[config.mk]
export PLATFORM = ihp-sg13g2
export DESIGN_NAME = bubble_sort_engine_flat
export DESIGN_NICKNAME = d
export VERILOG_FILES = /design/src/rtl/sort_vis_pkg.sv /design/src/rtl/bubble_sort_engine_if.sv /design/src/rtl/sort_cmp_swap.sv /design/src/rtl/bubble_sort_engine.sv /design/src/flat_wrapper.sv
export SDC_FILE = /design/constraint.sdc
export NUM_CORES = 1
export LEC_CHECK = 0
export BUFFER_PORTS_ARGS = -buffer_cell sg13g2_buf_2
export CAP_MARGIN = 20
export CELL_PAD_IN_SITES_DETAIL_PLACEMENT = 1
export CELL_PAD_IN_SITES_GLOBAL_PLACEMENT = 1
export CORE_UTILIZATION = 30
export DETAILED_ROUTE_END_ITERATION = 6
export PLACE_DENSITY_LB_ADDON = 0.1
export SETUP_SLACK_MARGIN = 0.2
export SYNTH_ARGS = -nofsm -noshare
export SYNTH_HDL_FRONTEND = slang
export SYNTH_SLANG_ARGS = --single-unit
[constraint.sdc]
create_clock -name clk -period 2.9 [get_ports clk]
set_clock_uncertainty 0.15 [all_clocks]
set_input_delay 0.58 -clock clk [delete_from_list [all_inputs] [get_ports clk]]
set_output_delay 0.58 -clock clk [all_outputs]
set_load 0.02 [all_outputs]
[src/rtl/sort_vis_pkg.sv]
// ---------------------------------------------------------------------------
// sort_vis_pkg
// Shared definitions for the sort visualiser: the bubble-sort engine state
// encoding, default array geometry and the bar colours the OLED renderer
// uses to highlight the engine's activity.
// Ports: none (package).
// ---------------------------------------------------------------------------
package sort_vis_pkg;

    typedef enum logic [1:0] {
        ST_IDLE = 2'd0,
        ST_CMP  = 2'd1,
        ST_SWAP = 2'd2,
        ST_DONE = 2'd3
    } sort_state_t;

    // Default geometry: 5 bars, 7-bit heights, saturate one below 64 rows.
    localparam int DEF_N_BARS     = 5;
    localparam int DEF_HEIGHT_W   = 7;
    localparam int DEF_MAX_HEIGHT = 63;

    // RGB565 bar colours shared with the pixel-colour stage.
    localparam logic [15:0] COL_BACKGROUND = 16'h0000;
    localparam logic [15:0] COL_BAR_IDLE   = 16'hFFFF;
    localparam logic [15:0] COL_BAR_CMP    = 16'hFFE0;
    localparam logic [15:0] COL_BAR_SWAP   = 16'hF800;
    localparam logic [15:0] COL_BAR_DONE   = 16'h07E0;

endpackage

[src/rtl/bubble_sort_engine_if.sv]
// ---------------------------------------------------------------------------
// bubble_sort_engine_if
// Control/data bundle between the switch/tick logic, the sort engine and
// the renderer.
//   master : drives step, load, start, heights_in; observes engine status
//   slave  : the engine (inverse directions)
// Signals:
//   step        advance strobe          load/heights_in  capture new array
//   start       begin sorting           heights_out      current array
//   cmp_idx     left index of pair      cmp_valid        pair is active
//   swapped     pulse after a swap      pass_cnt         completed passes
//   busy        sorting                 done             sort finished
// ---------------------------------------------------------------------------
interface bubble_sort_engine_if
    import sort_vis_pkg::*;
#(
    parameter int N_BARS   = DEF_N_BARS,
    parameter int HEIGHT_W = DEF_HEIGHT_W
);

    logic                         step;
    logic                         load;
    logic                         start;
    logic [N_BARS*HEIGHT_W-1:0]   heights_in;
    logic [N_BARS*HEIGHT_W-1:0]   heights_out;
    logic [2:0]                   cmp_idx;
    logic                         cmp_valid;
    logic                         swapped;
    logic [2:0]                   pass_cnt;
    logic                         busy;
    logic                         done;

    modport master (
        output step, load, start, heights_in,
        input  heights_out, cmp_idx, cmp_valid, swapped, pass_cnt, busy, done
    );

    modport slave (
        input  step, load, start, heights_in,
        output heights_out, cmp_idx, cmp_valid, swapped, pass_cnt, busy, done
    );

endinterface

[src/rtl/sort_cmp_swap.sv]
// ---------------------------------------------------------------------------
// sort_cmp_swap
// Holds the bar-height array and performs a registered compare-and-exchange
// of the pair (idx, idx+1). Heights are saturated to MAX_HEIGHT on load.
// Ports:
//   clk, reset   clock, synchronous active-high reset (clears the array)
//   load_en      capture heights_in (saturated)
//   heights_in   packed input array, bar i at [i*HEIGHT_W +: HEIGHT_W]
//   swap_en      exchange h[idx] and h[idx+1]
//   idx          left index of the active pair
//   heights_out  packed current array
//   gt           h[idx] > h[idx+1] (unsigned, strict)
// ---------------------------------------------------------------------------
module sort_cmp_swap
    import sort_vis_pkg::*;
#(
    parameter int N_BARS     = DEF_N_BARS,
    parameter int HEIGHT_W   = DEF_HEIGHT_W,
    parameter int MAX_HEIGHT = DEF_MAX_HEIGHT
) (
    input  logic                       clk,
    input  logic                       reset,
    input  logic                       load_en,
    input  logic [N_BARS*HEIGHT_W-1:0] heights_in,
    input  logic                       swap_en,
    input  logic [2:0]                 idx,
    output logic [N_BARS*HEIGHT_W-1:0] heights_out,
    output logic                       gt
);

    logic [HEIGHT_W-1:0] h_q [N_BARS];

    function automatic logic [HEIGHT_W-1:0] saturate(input logic [HEIGHT_W-1:0] v);
        return (int'(v) > MAX_HEIGHT) ? HEIGHT_W'(MAX_HEIGHT) : v;
    endfunction

    // NOTE: every always_comb output gets a default before any conditional
    // assignment, otherwise an unmatched idx would infer a latch.
    always_comb begin
        gt = 1'b0;
        for (int i = 0; i < N_BARS - 1; i++) begin
            if (idx == 3'(i)) begin
                gt = (h_q[i] > h_q[i+1]);
            end
        end
    end

    // NOTE: the array is reset on purpose (the display must show empty bars
    // after reset); the non-blocking exchange reads both old values, so no
    // temporary is needed for the swap.
    always_ff @(posedge clk) begin
        if (reset) begin
            for (int i = 0; i < N_BARS; i++) begin
                h_q[i] <= '0;
            end
        end else if (load_en) begin
            for (int i = 0; i < N_BARS; i++) begin
                h_q[i] <= saturate(heights_in[i*HEIGHT_W +: HEIGHT_W]);
            end
        end else if (swap_en) begin
            for (int i = 0; i < N_BARS - 1; i++) begin
                if (idx == 3'(i)) begin
                    h_q[i]   <= h_q[i+1];
                    h_q[i+1] <= h_q[i];
                end
            end
        end
    end

    always_comb begin
        heights_out = '0;
        for (int i = 0; i < N_BARS; i++) begin
            heights_out[i*HEIGHT_W +: HEIGHT_W] = h_q[i];
        end
    end

endmodule

[src/rtl/bubble_sort_engine.sv]
// ---------------------------------------------------------------------------
// bubble_sort_engine
// Step-by-step bubble sort of N_BARS bar heights for the animated bar chart.
// Each step pulse performs one compare (CMP) or one exchange (SWAP); the
// active pair index and a swap strobe are exported for highlighting.
// Ports:
//   clk    100 MHz system clock
//   reset  synchronous active-high reset
//   bus    bubble_sort_engine_if.slave (step/load/start/heights_in in;
//          heights_out/cmp_idx/cmp_valid/swapped/pass_cnt/busy/done out)
// Build option:
//   BUBBLE_EARLY_EXIT_EN  finish as soon as a complete pass makes no swap
//                         (pass_cnt still counts that final pass).
// ---------------------------------------------------------------------------
module bubble_sort_engine
    import sort_vis_pkg::*;
#(
    parameter int N_BARS     = DEF_N_BARS,
    parameter int HEIGHT_W   = DEF_HEIGHT_W,
    parameter int MAX_HEIGHT = DEF_MAX_HEIGHT
) (
    input  logic                 clk,
    input  logic                 reset,
    bubble_sort_engine_if.slave  bus
);

    localparam logic [2:0] LAST_PASS = 3'(N_BARS - 1);

    sort_state_t state_q, state_d;
    logic [2:0]  idx_q, idx_d;
    logic [2:0]  pass_q, pass_d;
    logic        swapped_q, swapped_d;
    logic        active_q;
    logic        done_q;
    logic        load_en;
    logic        swap_en;
    logic        advance;
    logic        gt;

`ifdef BUBBLE_EARLY_EXIT_EN
    logic        flag_q, flag_d;     // a swap happened in the current pass
    logic        pass_had_swap;
`endif

    sort_cmp_swap #(
        .N_BARS     (N_BARS),
        .HEIGHT_W   (HEIGHT_W),
        .MAX_HEIGHT (MAX_HEIGHT)
    ) u_cmp_swap (
        .clk         (clk),
        .reset       (reset),
        .load_en     (load_en),
        .heights_in  (bus.heights_in),
        .swap_en     (swap_en),
        .idx         (idx_q),
        .heights_out (bus.heights_out),
        .gt          (gt)
    );

    always_comb begin
        state_d   = state_q;
        idx_d     = idx_q;
        pass_d    = pass_q;
        swapped_d = 1'b0;
        load_en   = 1'b0;
        swap_en   = 1'b0;
        advance   = 1'b0;
`ifdef BUBBLE_EARLY_EXIT_EN
        flag_d        = flag_q;
        pass_had_swap = flag_q;
`endif

        unique case (state_q)
            ST_IDLE, ST_DONE: begin
                // load has priority over a simultaneous start
                if (bus.load) begin
                    load_en = 1'b1;
                    state_d = ST_IDLE;
                end else if (bus.start) begin
                    idx_d   = '0;
                    pass_d  = '0;
                    state_d = ST_CMP;
`ifdef BUBBLE_EARLY_EXIT_EN
                    flag_d  = 1'b0;
`endif
                end
            end
            ST_CMP: begin
                if (bus.step) begin
                    if (gt) begin
                        state_d = ST_SWAP;
                    end else begin
                        advance = 1'b1;
                    end
                end
            end
            ST_SWAP: begin
                if (bus.step) begin
                    swap_en   = 1'b1;
                    swapped_d = 1'b1;
                    advance   = 1'b1;
`ifdef BUBBLE_EARLY_EXIT_EN
                    flag_d        = 1'b1;
                    pass_had_swap = 1'b1;
`endif
                end
            end
            default: ;
        endcase

        // Each pass p covers pairs 0 .. N_BARS-2-p; the tail is already final.
        if (advance) begin
            if (int'(idx_q) < N_BARS - 2 - int'(pass_q)) begin
                idx_d   = idx_q + 3'd1;
                state_d = ST_CMP;
            end else begin
                idx_d  = '0;
                pass_d = pass_q + 3'd1;
`ifdef BUBBLE_EARLY_EXIT_EN
                flag_d  = 1'b0;
                state_d = (pass_d == LAST_PASS || !pass_had_swap) ? ST_DONE : ST_CMP;
`else
                state_d = (pass_d == LAST_PASS) ? ST_DONE : ST_CMP;
`endif
            end
        end
    end

    // Status flags are registered from the next state so that every output
    // comes straight from a flop.
    always_ff @(posedge clk) begin
        if (reset) begin
            state_q   <= ST_IDLE;
            idx_q     <= '0;
            pass_q    <= '0;
            swapped_q <= 1'b0;
            active_q  <= 1'b0;
            done_q    <= 1'b0;
`ifdef BUBBLE_EARLY_EXIT_EN
            flag_q    <= 1'b0;
`endif
        end else begin
            state_q   <= state_d;
            idx_q     <= idx_d;
            pass_q    <= pass_d;
            swapped_q <= swapped_d;
            active_q  <= (state_d == ST_CMP) || (state_d == ST_SWAP);
            done_q    <= (state_d == ST_DONE);
`ifdef BUBBLE_EARLY_EXIT_EN
            flag_q    <= flag_d;
`endif
        end
    end

    assign bus.cmp_idx   = idx_q;
    assign bus.cmp_valid = active_q;
    assign bus.busy      = active_q;
    assign bus.swapped   = swapped_q;
    assign bus.pass_cnt  = pass_q;
    assign bus.done      = done_q;

endmodule

[src/flat_wrapper.sv]
// flat-port wrapper written by rule: the top's interface ports become plain ports
module bubble_sort_engine_flat import sort_vis_pkg::*;
#(
    parameter int N_BARS     = DEF_N_BARS,
    parameter int HEIGHT_W   = DEF_HEIGHT_W,
    parameter int MAX_HEIGHT = DEF_MAX_HEIGHT
)
  (clk, reset, bus_step, bus_load, bus_start, bus_heights_in, bus_heights_out, bus_cmp_idx, bus_cmp_valid, bus_swapped, bus_pass_cnt, bus_busy, bus_done);
  bubble_sort_engine_if #(.N_BARS(N_BARS), .HEIGHT_W(HEIGHT_W)) bus_i ();
  input  logic clk;
  input  logic reset;
  input wire logic [$bits(bus_i.step)-1:0] bus_step;
  input wire logic [$bits(bus_i.load)-1:0] bus_load;
  input wire logic [$bits(bus_i.start)-1:0] bus_start;
  input wire logic [$bits(bus_i.heights_in)-1:0] bus_heights_in;
  output wire logic [$bits(bus_i.heights_out)-1:0] bus_heights_out;
  output wire logic [$bits(bus_i.cmp_idx)-1:0] bus_cmp_idx;
  output wire logic [$bits(bus_i.cmp_valid)-1:0] bus_cmp_valid;
  output wire logic [$bits(bus_i.swapped)-1:0] bus_swapped;
  output wire logic [$bits(bus_i.pass_cnt)-1:0] bus_pass_cnt;
  output wire logic [$bits(bus_i.busy)-1:0] bus_busy;
  output wire logic [$bits(bus_i.done)-1:0] bus_done;
  assign bus_i.step = bus_step;
  assign bus_i.load = bus_load;
  assign bus_i.start = bus_start;
  assign bus_i.heights_in = bus_heights_in;
  assign bus_heights_out = bus_i.heights_out;
  assign bus_cmp_idx = bus_i.cmp_idx;
  assign bus_cmp_valid = bus_i.cmp_valid;
  assign bus_swapped = bus_i.swapped;
  assign bus_pass_cnt = bus_i.pass_cnt;
  assign bus_busy = bus_i.busy;
  assign bus_done = bus_i.done;
  bubble_sort_engine #(.N_BARS(N_BARS), .HEIGHT_W(HEIGHT_W), .MAX_HEIGHT(MAX_HEIGHT)) u_core (.clk(clk), .reset(reset), .bus(bus_i));
endmodule
== Yosys cells after proc, flatten, opt, wreduce, memory -nomap -nowiden ==
Memory sizes are Yosys's and may differ from the RTL's.
Cells that the tools add are included.

* Equal/unequal tests: 11
* Mux-type cells: 72
* Magnitude comparators: 10
* Bitwise gates (word level): 13
* Add/sub/neg operators: 3
* Reduce and logical (&&, ||, !) cells: 7

{| class="wikitable"
|+ Operators with widths
! cell !! count
|-
| $mux 7 || 18
|-
| $gt 7x6->1 const B || 5
|-
| $mux 1 || 35
|-
| $lt 4x32->1 || 1
|-
| $mux 3 || 10
|-
| $gt 7x7->1 || 4
|-
| $mux 2 || 7
|-
| $or 1x1->1 || 13
|-
| $eq 2x2->1 const B || 4
|-
| $add 3x1->3 const B || 2
|-
| $eq 3x2->1 const B || 2
|-
| $eq 2x1->1 const B || 2
|-
| $pmux 2 s2 || 1
|-
| $reduce_bool 2->1 || 2
|-
| $sub 2x3->4 const A || 1
|-
| $eq 3x1->1 const B || 1
|-
| $eq 3x3->1 const B || 1
|-
| $logic_not 3->1 || 1
|-
| $reduce_and 3->1 || 1
|-
| $logic_not 2->1 || 1
|-
| $ne 2x1->1 const B || 1
|-
| $pmux 1 s2 || 1
|-
| $reduce_or 2->1 || 1
|-
| $logic_or 1x1->1 || 1
|}

* Bits of input ports: 40
* RAM bits: 35
* Logic and storage cells: 123
* Register bits: 11
* Memories: 1

{| class="wikitable"
|+ Memory list
! memory !! depth !! bits a word !! read ports !! clocked after Yosys merged registers in !! write ports !! RTL line !! text
|-
| u_core.u_cmp_swap.h_q || 5 || 7 || 5 || 0 || 5 || sort_cmp_swap.sv:31 || <nowiki>logic [HEIGHT_W-1:0] h_q [N_BARS];</nowiki>
|}

== Longest topological paths before layout ==
Gate-level depths: netlist of run 1.

* Depth after elaboration: 11
* Depth in mapped cells: 10
* Depth with buffers taken out: 9

== By module ==
A second synthesis of run 1 with hierarchy kept.

* Cell total of the unflattened synthesis: 413
* Area total of the unflattened synthesis: 5713.0 um^2

{| class="wikitable"
|+ By module, submodules not included
! module !! seq. area each (um^2) !! times used !! area an instance (um^2) !! cells each
|-
| sort_cmp_swap || 1714.6 || 1 || 4689.7 || 346
|-
| bubble_sort_engine || 489.9 || 1 || 1023.3 || 67
|}

== Least setup slack after synthesis of run 1 ==
OpenSTA, ideal clock, no wires.

* Path type: register -> register
* Start point: memory u_core.u_cmp_swap.h_q[0][10] (netlist bit)
* End point: register u_core.active_q, in the netlist u_core.bus.busy
* Setup slack: 1272 ps
* Cell stages (with the launch flop): 11
* Period minus slack after synthesis: 1628 ps
* Arrival: 1356 ps
* Buffers on the path: 1
* Required time: 2628 ps
* Cells stage by stage: dfrbpq_1 buf_8 xor2_1 nor4_2 nand4_1 and2_2 nand3_1 and4_2 a21oi_2 nor2_2 mux2_1

{| class="wikitable"
|+ RTL lines
! element !! RTL line !! text
|-
| start: declaration || sort_cmp_swap.sv:31 ||
|-
| end signal: assignment || bubble_sort_engine.sv:147 || <nowiki>active_q <= (state_d == ST_CMP) || (state_d == ST_SWAP);</nowiki>
|-
| end: declaration || bubble_sort_engine.sv:33 || <nowiki>logic active_q;</nowiki>
|}

==> results.json, run 1 <==
{
  "outcome": "finished clean",
  "cts_root_buffer": "buf_8",
  "numClockSinks": 45,
  "clkPwrFrac_pct": 23.6,
  "area_growth_pct": 15.0,
  "min_from": "u_core.u_cmp_swap.h_q[0][34]",
  "reg2regPathDepth": 10,
  "initialDrtViolationCount": 172,
  "min_path_type": "register to register",
  "num_rows": 37,
  "swShare_pct": 24.9,
  "wl_metal2_um": 8700,
  "first_global_vias": 3629,
  "routed.top_layer": "Metal4",
  "synth_cell_type_count": 42,
  "worstSetupPathType": "register to register",
  "diodes": 0,
  "htreeDepth": 3,
  "p_leak_nw": 787,
  "cts_tree": "built",
  "power_density_mw_per_mm2": 240,
  "tightest_slew_ns": 0.286,
  "drive_above_1_share_pct": 20.6,
  "metal3_length_um": 7170,
  "synth_common_cells": "dfrbpq_1 (45), nand2_1 (45), o21ai_1 (38)",
  "setup_viol": 0,
  "placed_cell_area_sq_mm": 0.00694,
  "grt_usage_pct": 6.89,
  "finalSetupTns_ns": 0,
  "stdcell_area_sq_mm": 0.00717,
  "ant_nets": 0,
  "dieArea_sq_mm": 0.0321,
  "peakVddDrop_mv": 1.74,
  "drc": 0,
  "combPwrFrac_pct": 20.4,
  "rsz0062_at_grt": "no",
  "worstSetupStartpointType": "register",
  "end_kind": "register",
  "seq_power_share_pct": 55.9,
  "hold-path-endpoint": "u_core.u_cmp_swap.h_q[0][34]",
  "drv_fanout": 0,
  "numCtsBuffers": 9,
  "via_count": 3280,
  "hold_ws_ns": 0.166,
  "r2r_end": "u_core.bus.cmp_idx[1]",
  "core_area_sq_mm": 0.0201,
  "syn-mean-instance-area_sq_um": 14.4,
  "grt_pass1_wl_um": 24900,
  "crit_fanout": 6,
  "dp_cells": 550,
  "die_h_um": 179,
  "switchingPower_mw": 0.428,
  "fmax_ghz": 0.520,
  "antenna_found_initial": 0,
  "post-cts-setup-buffers": 0,
  "gp_congestion": 0.531,
  "yosys_most_used_dff": "dfrbpq_1",
  "min_delay_path_depth": 2,
  "cts_resized": 0,
  "ys_ff_latch": 45,
  "synth.area.top_cells": "dfrbpq_1 (35%), o21ai_1 (5.5%), nand2_1 (5.2%)",
  "dp_hpwl_um": 13000,
  "layout.nets": 601,
  "slew_headroom_pct": 88.6,
  "wl_metal4_um": 109,
  "hold_viol": 0,
  "pin_count": 85,
  "yosysWarnings": 1,
  "fp.dieW_um": 179,
  "grt_max_degree": 9,
  "syn-instance-count": 432,
  "syn-cell-area_sq_mm": 0.00623,
  "period_share_pct": 66.3,
  "p_int_mw": 1.29,
  "period_minus_slack_ns": 1.92,
  "totalWireLength_um": 16000,
  "p_total_mw": 1.72,
  "worstPathRequired_ns": 2.81,
  "synthDominantCellAreaShare_pct": 35.4,
  "maxCapViolations": 0,
  "vias_per_cell": 5.84,
  "r2r-start": "u_core.u_cmp_swap.h_q[0][17]",
  "clockBufferDepth": 2,
  "drt_first_pass_iters": 4,
  "clk_pin_slew_ns": 0.03,
  "drv_slew": 0,
  "seq_area_frac_synth_pct": 35.4,
  "yosysTopAreaCell": "dfrbpq_1",
  "clkLatencyLatePin_ns": 0.18,
  "cp.arrival_ns": 1.83,
  "finalNonFillerCells": 562,
  "port_buffers": 83,
  "ctsHoldBuffers": 0,
  "rrSetupSlack_ns": 0.98,
  "nFillCells": 1500,
  "grt_overflow": 0,
  "routedWlPerCell_um": 28.4,
  "start_util_pct": 31.1,
  "num_tap_cells": 0
}
[cell families (layout without fill, tap and decap cells)]
group	count (synthesis)	in the layout	synth area share (%)
and+or+nand+nor	178	178	26.1
AOI/OAI and AO/OA	123	123	21.1
buffers and inverters	62	148	11.4
DFF	45	45	35.4
xor gates and xnor gates	12	12	2.79
muxes	10	10	2.94
other	2	46	0.233
[worst max-delay path by stage]
stage                     depth (start not counted)                           end  slack, ns                          from
after floorplan                                  10               u_core.bus.busy       1.27  u_core.u_cmp_swap.h_q[0][10]
after global placement                            8  u_core.u_cmp_swap.h_q[0][12]       0.86                      bus_step
after detailed placement                          8  u_core.u_cmp_swap.h_q[0][14]       0.82                      bus_step
after CTS                                        10         u_core.bus.cmp_idx[1]       0.96  u_core.u_cmp_swap.h_q[0][17]
after global routing                              8  u_core.u_cmp_swap.h_q[0][14]       0.78             u_core.state_q[1]
final                                            10         u_core.bus.cmp_idx[1]       0.98  u_core.u_cmp_swap.h_q[0][17]
[per-stage QoR]
step,util [%],setup WS (ns)
finish,35.7,0.979
global route,35.7,0.776
CTS,35.7,0.959
detailed placement,34.6,0.823
global placement,34.6,0.857
floorplan,-,1.27
[cell usage in the layout (no fill, tap or decap), types with 9 or more instances in the layout]
master / Yosys / routed
buf_8: 9 / 9
mux2_1: 9 / 9
a22oi_1: 21 / 21
xor2_1: 9 / 9
nand2_1: 45 / 45
buf_1: 9 / 30
o21ai_1: 38 / 38
nand2b_1: 16 / 16
tiehi: 1 / 45
a221oi_1: 21 / 21
nand3_1: 9 / 9
dfrbpq_1: 45 / 45
or2_1: 32 / 32
inv_1: 21 / 24
buf_2: 11 / 83
a21oi_1: 33 / 33
nor2b_1: 15 / 15
nor2_1: 21 / 21
[layout make-up]
cell class	count	area (sq um)	area share, %
Tie cell	46	334	4.66
Multi-Input combinational cell	323	3300	46.1
Timing Repair Buffer	113	971	13.5
Clock inverter	3	16.3	0.228
Sequential cell	45	2200	30.8
Clock buffer	9	212	2.96
Inverter	23	129	1.80
[per-layer routing]
| metal | vias to the layer above | track usage (%) |
|---|---|---|
| Metal5 | - | 0 |
| Metal4 | 0 | 0 |
| Metal3 | 24 | 11.1 |
| Metal2 | 1503 | 17.1 |
| Metal1 | 1753 | - |
[flip-flops by register name, indices dropped and copies added, names as in the netlist]
| register | cells |
|---|---|
| u_core.u_cmp_swap.h_q | 35 |
| u_core.bus.pass_cnt | 3 |
| u_core.bus.cmp_idx | 2 |
| u_core.state_q | 2 |
| u_core.bus.busy | 1 |
| u_core.bus.done | 1 |
| u_core.bus.swapped | 1 |
[worst max-delay path, cell delays in order, from the launching register on]
cell and delay [ns]:
dfrbpq_1 0.23, buf_1 0.18, xor2_1 0.11, nor4_2 0.15, nand4_1 0.17, and2_2 0.14, nand3_1 0.05, and4_2 0.24
a21oi_2 0.12, o21ai_1 0.12, and3_1 0.14
[power by group through the flow]
stage               Combinational (mW)  Clock, mW  Sequential, mW
floorplan                        0.262          0           0.969
global placement                 0.351          0           0.970
detailed placement               0.356          0           0.970
CTS                              0.357      0.418           0.962
global route                     0.394      0.441           0.970
finish                           0.351      0.406           0.961
(Power assumes the default switching activity.)
==> run 2, diff against run 1 <==
Clock period 2.9 ns to 1.8 ns, I/O delays scaled along.
==> run 2 against run 1 <==
Against the previous run:
- maximum frequency rose by 15%
- largest power group unchanged
- via count grew 4.8%
- clock power grew 72%
- die area is the same
- largest cell class unchanged
- first-iteration DRC count down 1.7%
- critical path depth down 1
- hold slack improved by 0.010 ns
- highest routed layer unchanged
- critical endpoint is now u_core.bus.pass_cnt[0]
==> results.json, run 2 (synthesized netlist as in run 1, its figures left out) <==
{
  "drc": 0,
  "core_area_sq_mm": 0.0201,
  "clockBufferDepth": 2,
  "p_leak_nw": 744,
  "routedWlPerCell_um": 27.3,
  "crit_chain": "buf_2 > nand2b_1 > nand4_1 > a221oi_1 > a22oi_1 > and4_2 > a21oi_2 > mux2_1 > nor2_2",
  "finalSetupTns_ns": 0,
  "rsz0062_at_grt": "yes",
  "dieArea_sq_mm": 0.0321,
  "dp_cells": 565,
  "totalWireLength_um": 17000,
  "wl_metal4_um": 103,
  "worstSetupStartpointType": "register",
  "diodes": 0,
  "regArea_sq_mm": 0.00225,
  "wl_metal2_um": 9230,
  "antenna_found_initial": 0,
  "peakVddDrop_mv": 6.09,
  "numCtsBuffers": 9,
  "final_common_cell": "buf_2",
  "grt_pass1_wl_um": 25500,
  "num_tap_cells": 0,
  "largest_reg_flops": 35,
  "worstPathRequired_ns": 1.71,
  "pin_count": 85,
  "maxCapViolations": 0,
  "multi_input_area_sq_mm": 0.00334,
  "clk_pin_slew_ns": 0.03,
  "end_kind": "register",
  "max_stage_delay_ns": 0.26,
  "htreeDepth": 3,
  "cts_tree": "built",
  "p_total_mw": 2.92,
  "min_path_type": "register to register",
  "drive_above_1_share_pct": 27.3,
  "fp.dieW_um": 179,
  "tightest_slew_ns": 0.216,
  "crit_fanout": 4,
  "nFillCells": 1528,
  "power_density_mw_per_mm2": 372,
  "grt_max_degree": 9,
  "drv_fanout": 0,
  "ant_nets": 0,
  "grt_overflow": 0,
  "final_cell_mix": "buf_2 (99), buf_1 (66), nand2_1 (45), tiehi (45), o21ai_1 (38)",
  "setup_viol": 0,
  "layout.nets": 658,
  "via_count": 3438,
  "vias_per_cell": 5.52,
  "drv_slew": 0,
  "first_global_vias": 3737,
  "cp_slowest_cell": "a221oi_1",
  "hold_viol": 0,
  "fmax_ghz": 0.597,
  "cts_root_buffer": "buf_8",
  "outcome": "finished clean",
  "placed_cell_area_sq_mm": 0.00714,
  "gp_congestion": 0.511,
  "largest-register": "u_core.u_cmp_swap.h_q",
  "period_minus_slack_ns": 1.67,
  "finalNonFillerCells": 623,
  "start_util_pct": 31.1,
  "die_h_um": 179,
  "drt_first_pass_iters": 4,
  "worstSetupPathType": "register to register",
  "fin_util_pct": 39.1,
  "metal3_length_um": 7650,
  "num_rows": 37,
  "area_growth_pct": 25.9,
  "numClockSinks": 45,
  "path_buf_inv": 1,
  "initialDrtViolationCount": 169,
  "stdcell_area_sq_mm": 0.00785,
  "period_share_pct": 93.0,
  "port_buffers": 83,
  "path_delay_family": "simple AND/OR/NAND/NOR gates",
  "cp.arrival_ns": 1.59,
  "dp_hpwl_um": 13300,
  "slew_headroom_pct": 91.4,
  "clkLatencyLatePin_ns": 0.18,
  "grt_usage_pct": 7.08
}
run 2: changes by cell type in the layout (fill, tap and decap cells not counted), sizes merged:
| cell | before | now |
|---|---|---|
| buf | 122 | 183 |
run 2: worst register-to-register path, delay by kind of cell, from the launching register on:
family	cells	stage delay, ns
AO/OA/AOI/OAI	3	0.47
buffers and inverters	1	0.09
flip-flops	1	0.18
multiplexers	1	0.19
AND/OR/NAND/NOR	4	0.47
run 2: layout make-up:
type / instances / share of cell area (%)
Sequential cell: 45 / 28.6
Clock buffer: 13 / 3.08
Timing Repair Buffer: 170 / 19.7
Inverter: 23 / 1.66
Tie cell: 46 / 4.25
Clock inverter: 3 / 0.208
Multi-Input combinational cell: 323 / 42.5
run 2: timing repair:
item,4_1_cts,5_1_grt
hold buffers,0,0
resized for setup,18,15
gates cloned,0,0
pin swaps,10,14
setup buffers,18,24
setup endpoints to repair,13,23
run 2: layer usage:
layer   global-route usage, %  part of all wire [%]
Metal2                   17.1                    54
Metal3                   11.8                    45
Metal4                      0                  0.61
Metal5                      0                     0
run 2: path summary, 6_finish.rpt:
check	start	end	slack, ns	depth (start not counted)
setup / recovery	u_core.u_cmp_swap.h_q[0][1]	u_core.bus.pass_cnt[0]	0.13	9
hold / removal	u_core.u_cmp_swap.h_q[0][34]	u_core.u_cmp_swap.h_q[0][34]	0.18	2
hold reg to reg	u_core.u_cmp_swap.h_q[0][34]	u_core.u_cmp_swap.h_q[0][34]	0.18	2
setup reg to reg	u_core.u_cmp_swap.h_q[0][1]	u_core.bus.pass_cnt[0]	0.13	9
run 2: power breakdown:
group	internal (mW)	switching [mW]
clock	0.398	0.299
combinational	0.305	0.373
sequential	1.47	0.0670
run 2: stage by stage:
stage | hold WS [ns] | setup slack, ns
after CTS | 0.178 | 0.146
final | 0.176 | 0.126
after global placement | 0.171 | 0.0661
after detailed placement | 0.173 | 0.0668
after floorplan | 0.190 | 0.204
after global routing | 0.200 | 0.0634
==> run 3, diff against run 2 <==
Settings changed: PLACE_DENSITY set to 0.59, PLACE_DENSITY_LB_ADDON 0.1 to not set.
==> run 3 against run 2 <==
Against the previous run:
- hold slack lost 0.00089 ns
- sequential cell count is the same
- clock-buffer cell count unchanged
==> results.json, run 3 (synthesized netlist as in run 1, its figures left out) <==
{
  "period_minus_slack_ns": 1.66,
  "via_count": 3554,
  "rsz0062_at_grt": "yes",
  "grt_pass1_wl_um": 26000,
  "final_cell_mix": "buf_2 (98), buf_1 (86), tiehi (45), nand2_1 (43), o21ai_1 (38)",
  "tightest_slew_ns": 0.177,
  "fmax_ghz": 0.601,
  "clk_pin_slew_ns": 0.04,
  "dp_hpwl_um": 13400,
  "min_path_type": "register to register",
  "cts_tree": "built",
  "grt_overflow": 0,
  "vias_per_cell": 5.59,
  "metal3_length_um": 7360,
  "min_from": "u_core.u_cmp_swap.h_q[0][14]",
  "drv_fanout": 0,
  "ctsHoldBuffers": 0,
  "totalWireLength_um": 16700,
  "layout.nets": 671,
  "drv_slew": 0,
  "core_area_sq_mm": 0.0201,
  "numCtsBuffers": 9,
  "dieArea_sq_mm": 0.0321,
  "p_total_mw": 2.91,
  "area_growth_pct": 26.8,
  "grt_usage_pct": 7.10,
  "slew_headroom_pct": 92.9,
  "diodes": 0,
  "routedWlPerCell_um": 26.3,
  "cts_root_buffer": "buf_8",
  "antenna_found_initial": 0,
  "maxCapViolations": 0,
  "die_h_um": 179,
  "initialDrtViolationCount": 157,
  "htreeDepth": 3,
  "drt_first_pass_iters": 4,
  "max_stage_delay_ns": 0.24,
  "peakVddDrop_mv": 7.59,
  "crit_chain": "buf_2 > nand2b_1 > a221oi_1 > a221oi_1 > a21o_1 > nand4_1 > and4_2 > a21oi_2 > or3_1 > a21oi_2",
  "gp_congestion": 0.510,
  "hold_viol": 0,
  "fp.dieW_um": 179,
  "p_leak_nw": 729,
  "ant_nets": 0,
  "largest-register": "u_core.u_cmp_swap.h_q",
  "crit_fanout": 5,
  "wl_metal4_um": 141,
  "min_delay_path_depth": 2,
  "grt_max_degree": 9,
  "final_common_cell": "buf_2",
  "cp_slowest_cell": "and4_2",
  "end_kind": "register",
  "outcome": "finished clean",
  "first_global_vias": 3801,
  "num_tap_cells": 0,
  "rrSetupSlack_ns": 0.14,
  "path_delay_family": "compound AO/OA/AOI/OAI gates",
  "largest_reg_flops": 35,
  "worstSetupPathType": "register to register",
  "drc": 0,
  "pin_count": 85,
  "start_util_pct": 31.1,
  "finalSetupTns_ns": 0,
  "path_buf_inv": 1,
  "r2r-start": "u_core.u_cmp_swap.h_q[0][14]",
  "num_rows": 37,
  "setup_viol": 0,
  "drive_above_1_share_pct": 26.9,
  "clockBufferDepth": 2,
  "period_share_pct": 92.4,
  "port_buffers": 83,
  "clkLatencyLatePin_ns": 0.18,
  "cp.arrival_ns": 1.57,
  "power_density_mw_per_mm2": 368,
  "worstSetupStartpointType": "register",
  "wl_metal2_um": 9250,
  "numClockSinks": 45,
  "reg2regPathDepth": 10,
  "hold-path-endpoint": "u_core.u_cmp_swap.h_q[0][14]",
  "r2r_end": "u_core.bus.pass_cnt[2]",
  "worstPathRequired_ns": 1.71
}
[run 3: cell count changes in the layout (fill, tap and decap cells not counted), sizes merged]
cell and change:
buf +13
[run 3: through the flow]
step | area [sq um] | worst slack (ns) | utilization (%) | hold slack, ns | instances
after floorplan | 6570 | 0.204 | - | 0.190 | 476
after global placement | 7130 | 0.144 | 35.5 | 0.169 | 572
after detailed placement | 7130 | 0.0996 | 35.5 | 0.174 | 572
after CTS | 7560 | 0.145 | 37.7 | 0.170 | 605
after global routing | 7910 | 0.0132 | 39.4 | 0.190 | 636
final | 7910 | 0.137 | 39.4 | 0.175 | 636
[run 3: area by class of cell]
| type | instances | area [sq um] |
|---|---|---|
| repair buffers | 183 | 1550 |
| multi-input cells | 323 | 3390 |
| flip-flops and latches | 45 | 2240 |
| clock buffers | 13 | 241 |
| fillers | 1552 | 12200 |
| clock inverters | 3 | 16.3 |
| tie cells | 46 | 334 |
| inverters | 23 | 140 |
[run 3: timing repair]
item	4_1_cts	5_1_grt
setup buffers	17	31
pin swaps	19	17
resized for setup	19	20
setup endpoints to repair	11	41
[run 3: layer usage]
layer	vias up	track usage, %	part of all wire (%)
Metal1	1892	-	-
Metal2	1629	17.7	55
Metal3	33	11.4	44
Metal4	0	0	0.84
Metal5	-	0	0
[run 3: worst max path at each step]
| stage | startpoint | endpoint | slack [ns] | depth (start not counted) |
|---|---|---|---|---|
| 6_report | u_core.u_cmp_swap.h_q[0][14] | u_core.bus.pass_cnt[2] | 0.14 | 10 |
| 5_1_grt | u_core.u_cmp_swap.h_q[0][2] | u_core.bus.pass_cnt[0] | 0.01 | 11 |
| 4_1_cts | u_core.u_cmp_swap.h_q[0][9] | u_core.bus.cmp_idx[1] | 0.14 | 9 |
| 3_5_place_dp | u_core.u_cmp_swap.h_q[0][25] | u_core.bus.cmp_idx[1] | 0.1 | 9 |
| 3_3_place_gp | u_core.u_cmp_swap.h_q[0][10] | u_core.bus.busy | 0.14 | 9 |
| 2_1_floorplan | u_core.u_cmp_swap.h_q[0][14] | u_core.bus.pass_cnt[0] | 0.20 | 10 |
[run 3: report_power, final]
part / switching, mW / internal (mW)
clock network: 0.293 / 0.398
registers: 0.0737 / 1.47
logic: 0.368 / 0.300
total: 0.735 / 2.17
[run 3: worst register-to-register path: stages (launching register included)]
cell	delay (ns)
dfrbpq_2	0.22
buf_2	0.11
nand2b_1	0.07
a221oi_1	0.12
a221oi_1	0.09
a21o_1	0.16
nand4_1	0.06
and4_2	0.24
a21oi_2	0.11
or3_1	0.16
a21oi_2	0.07
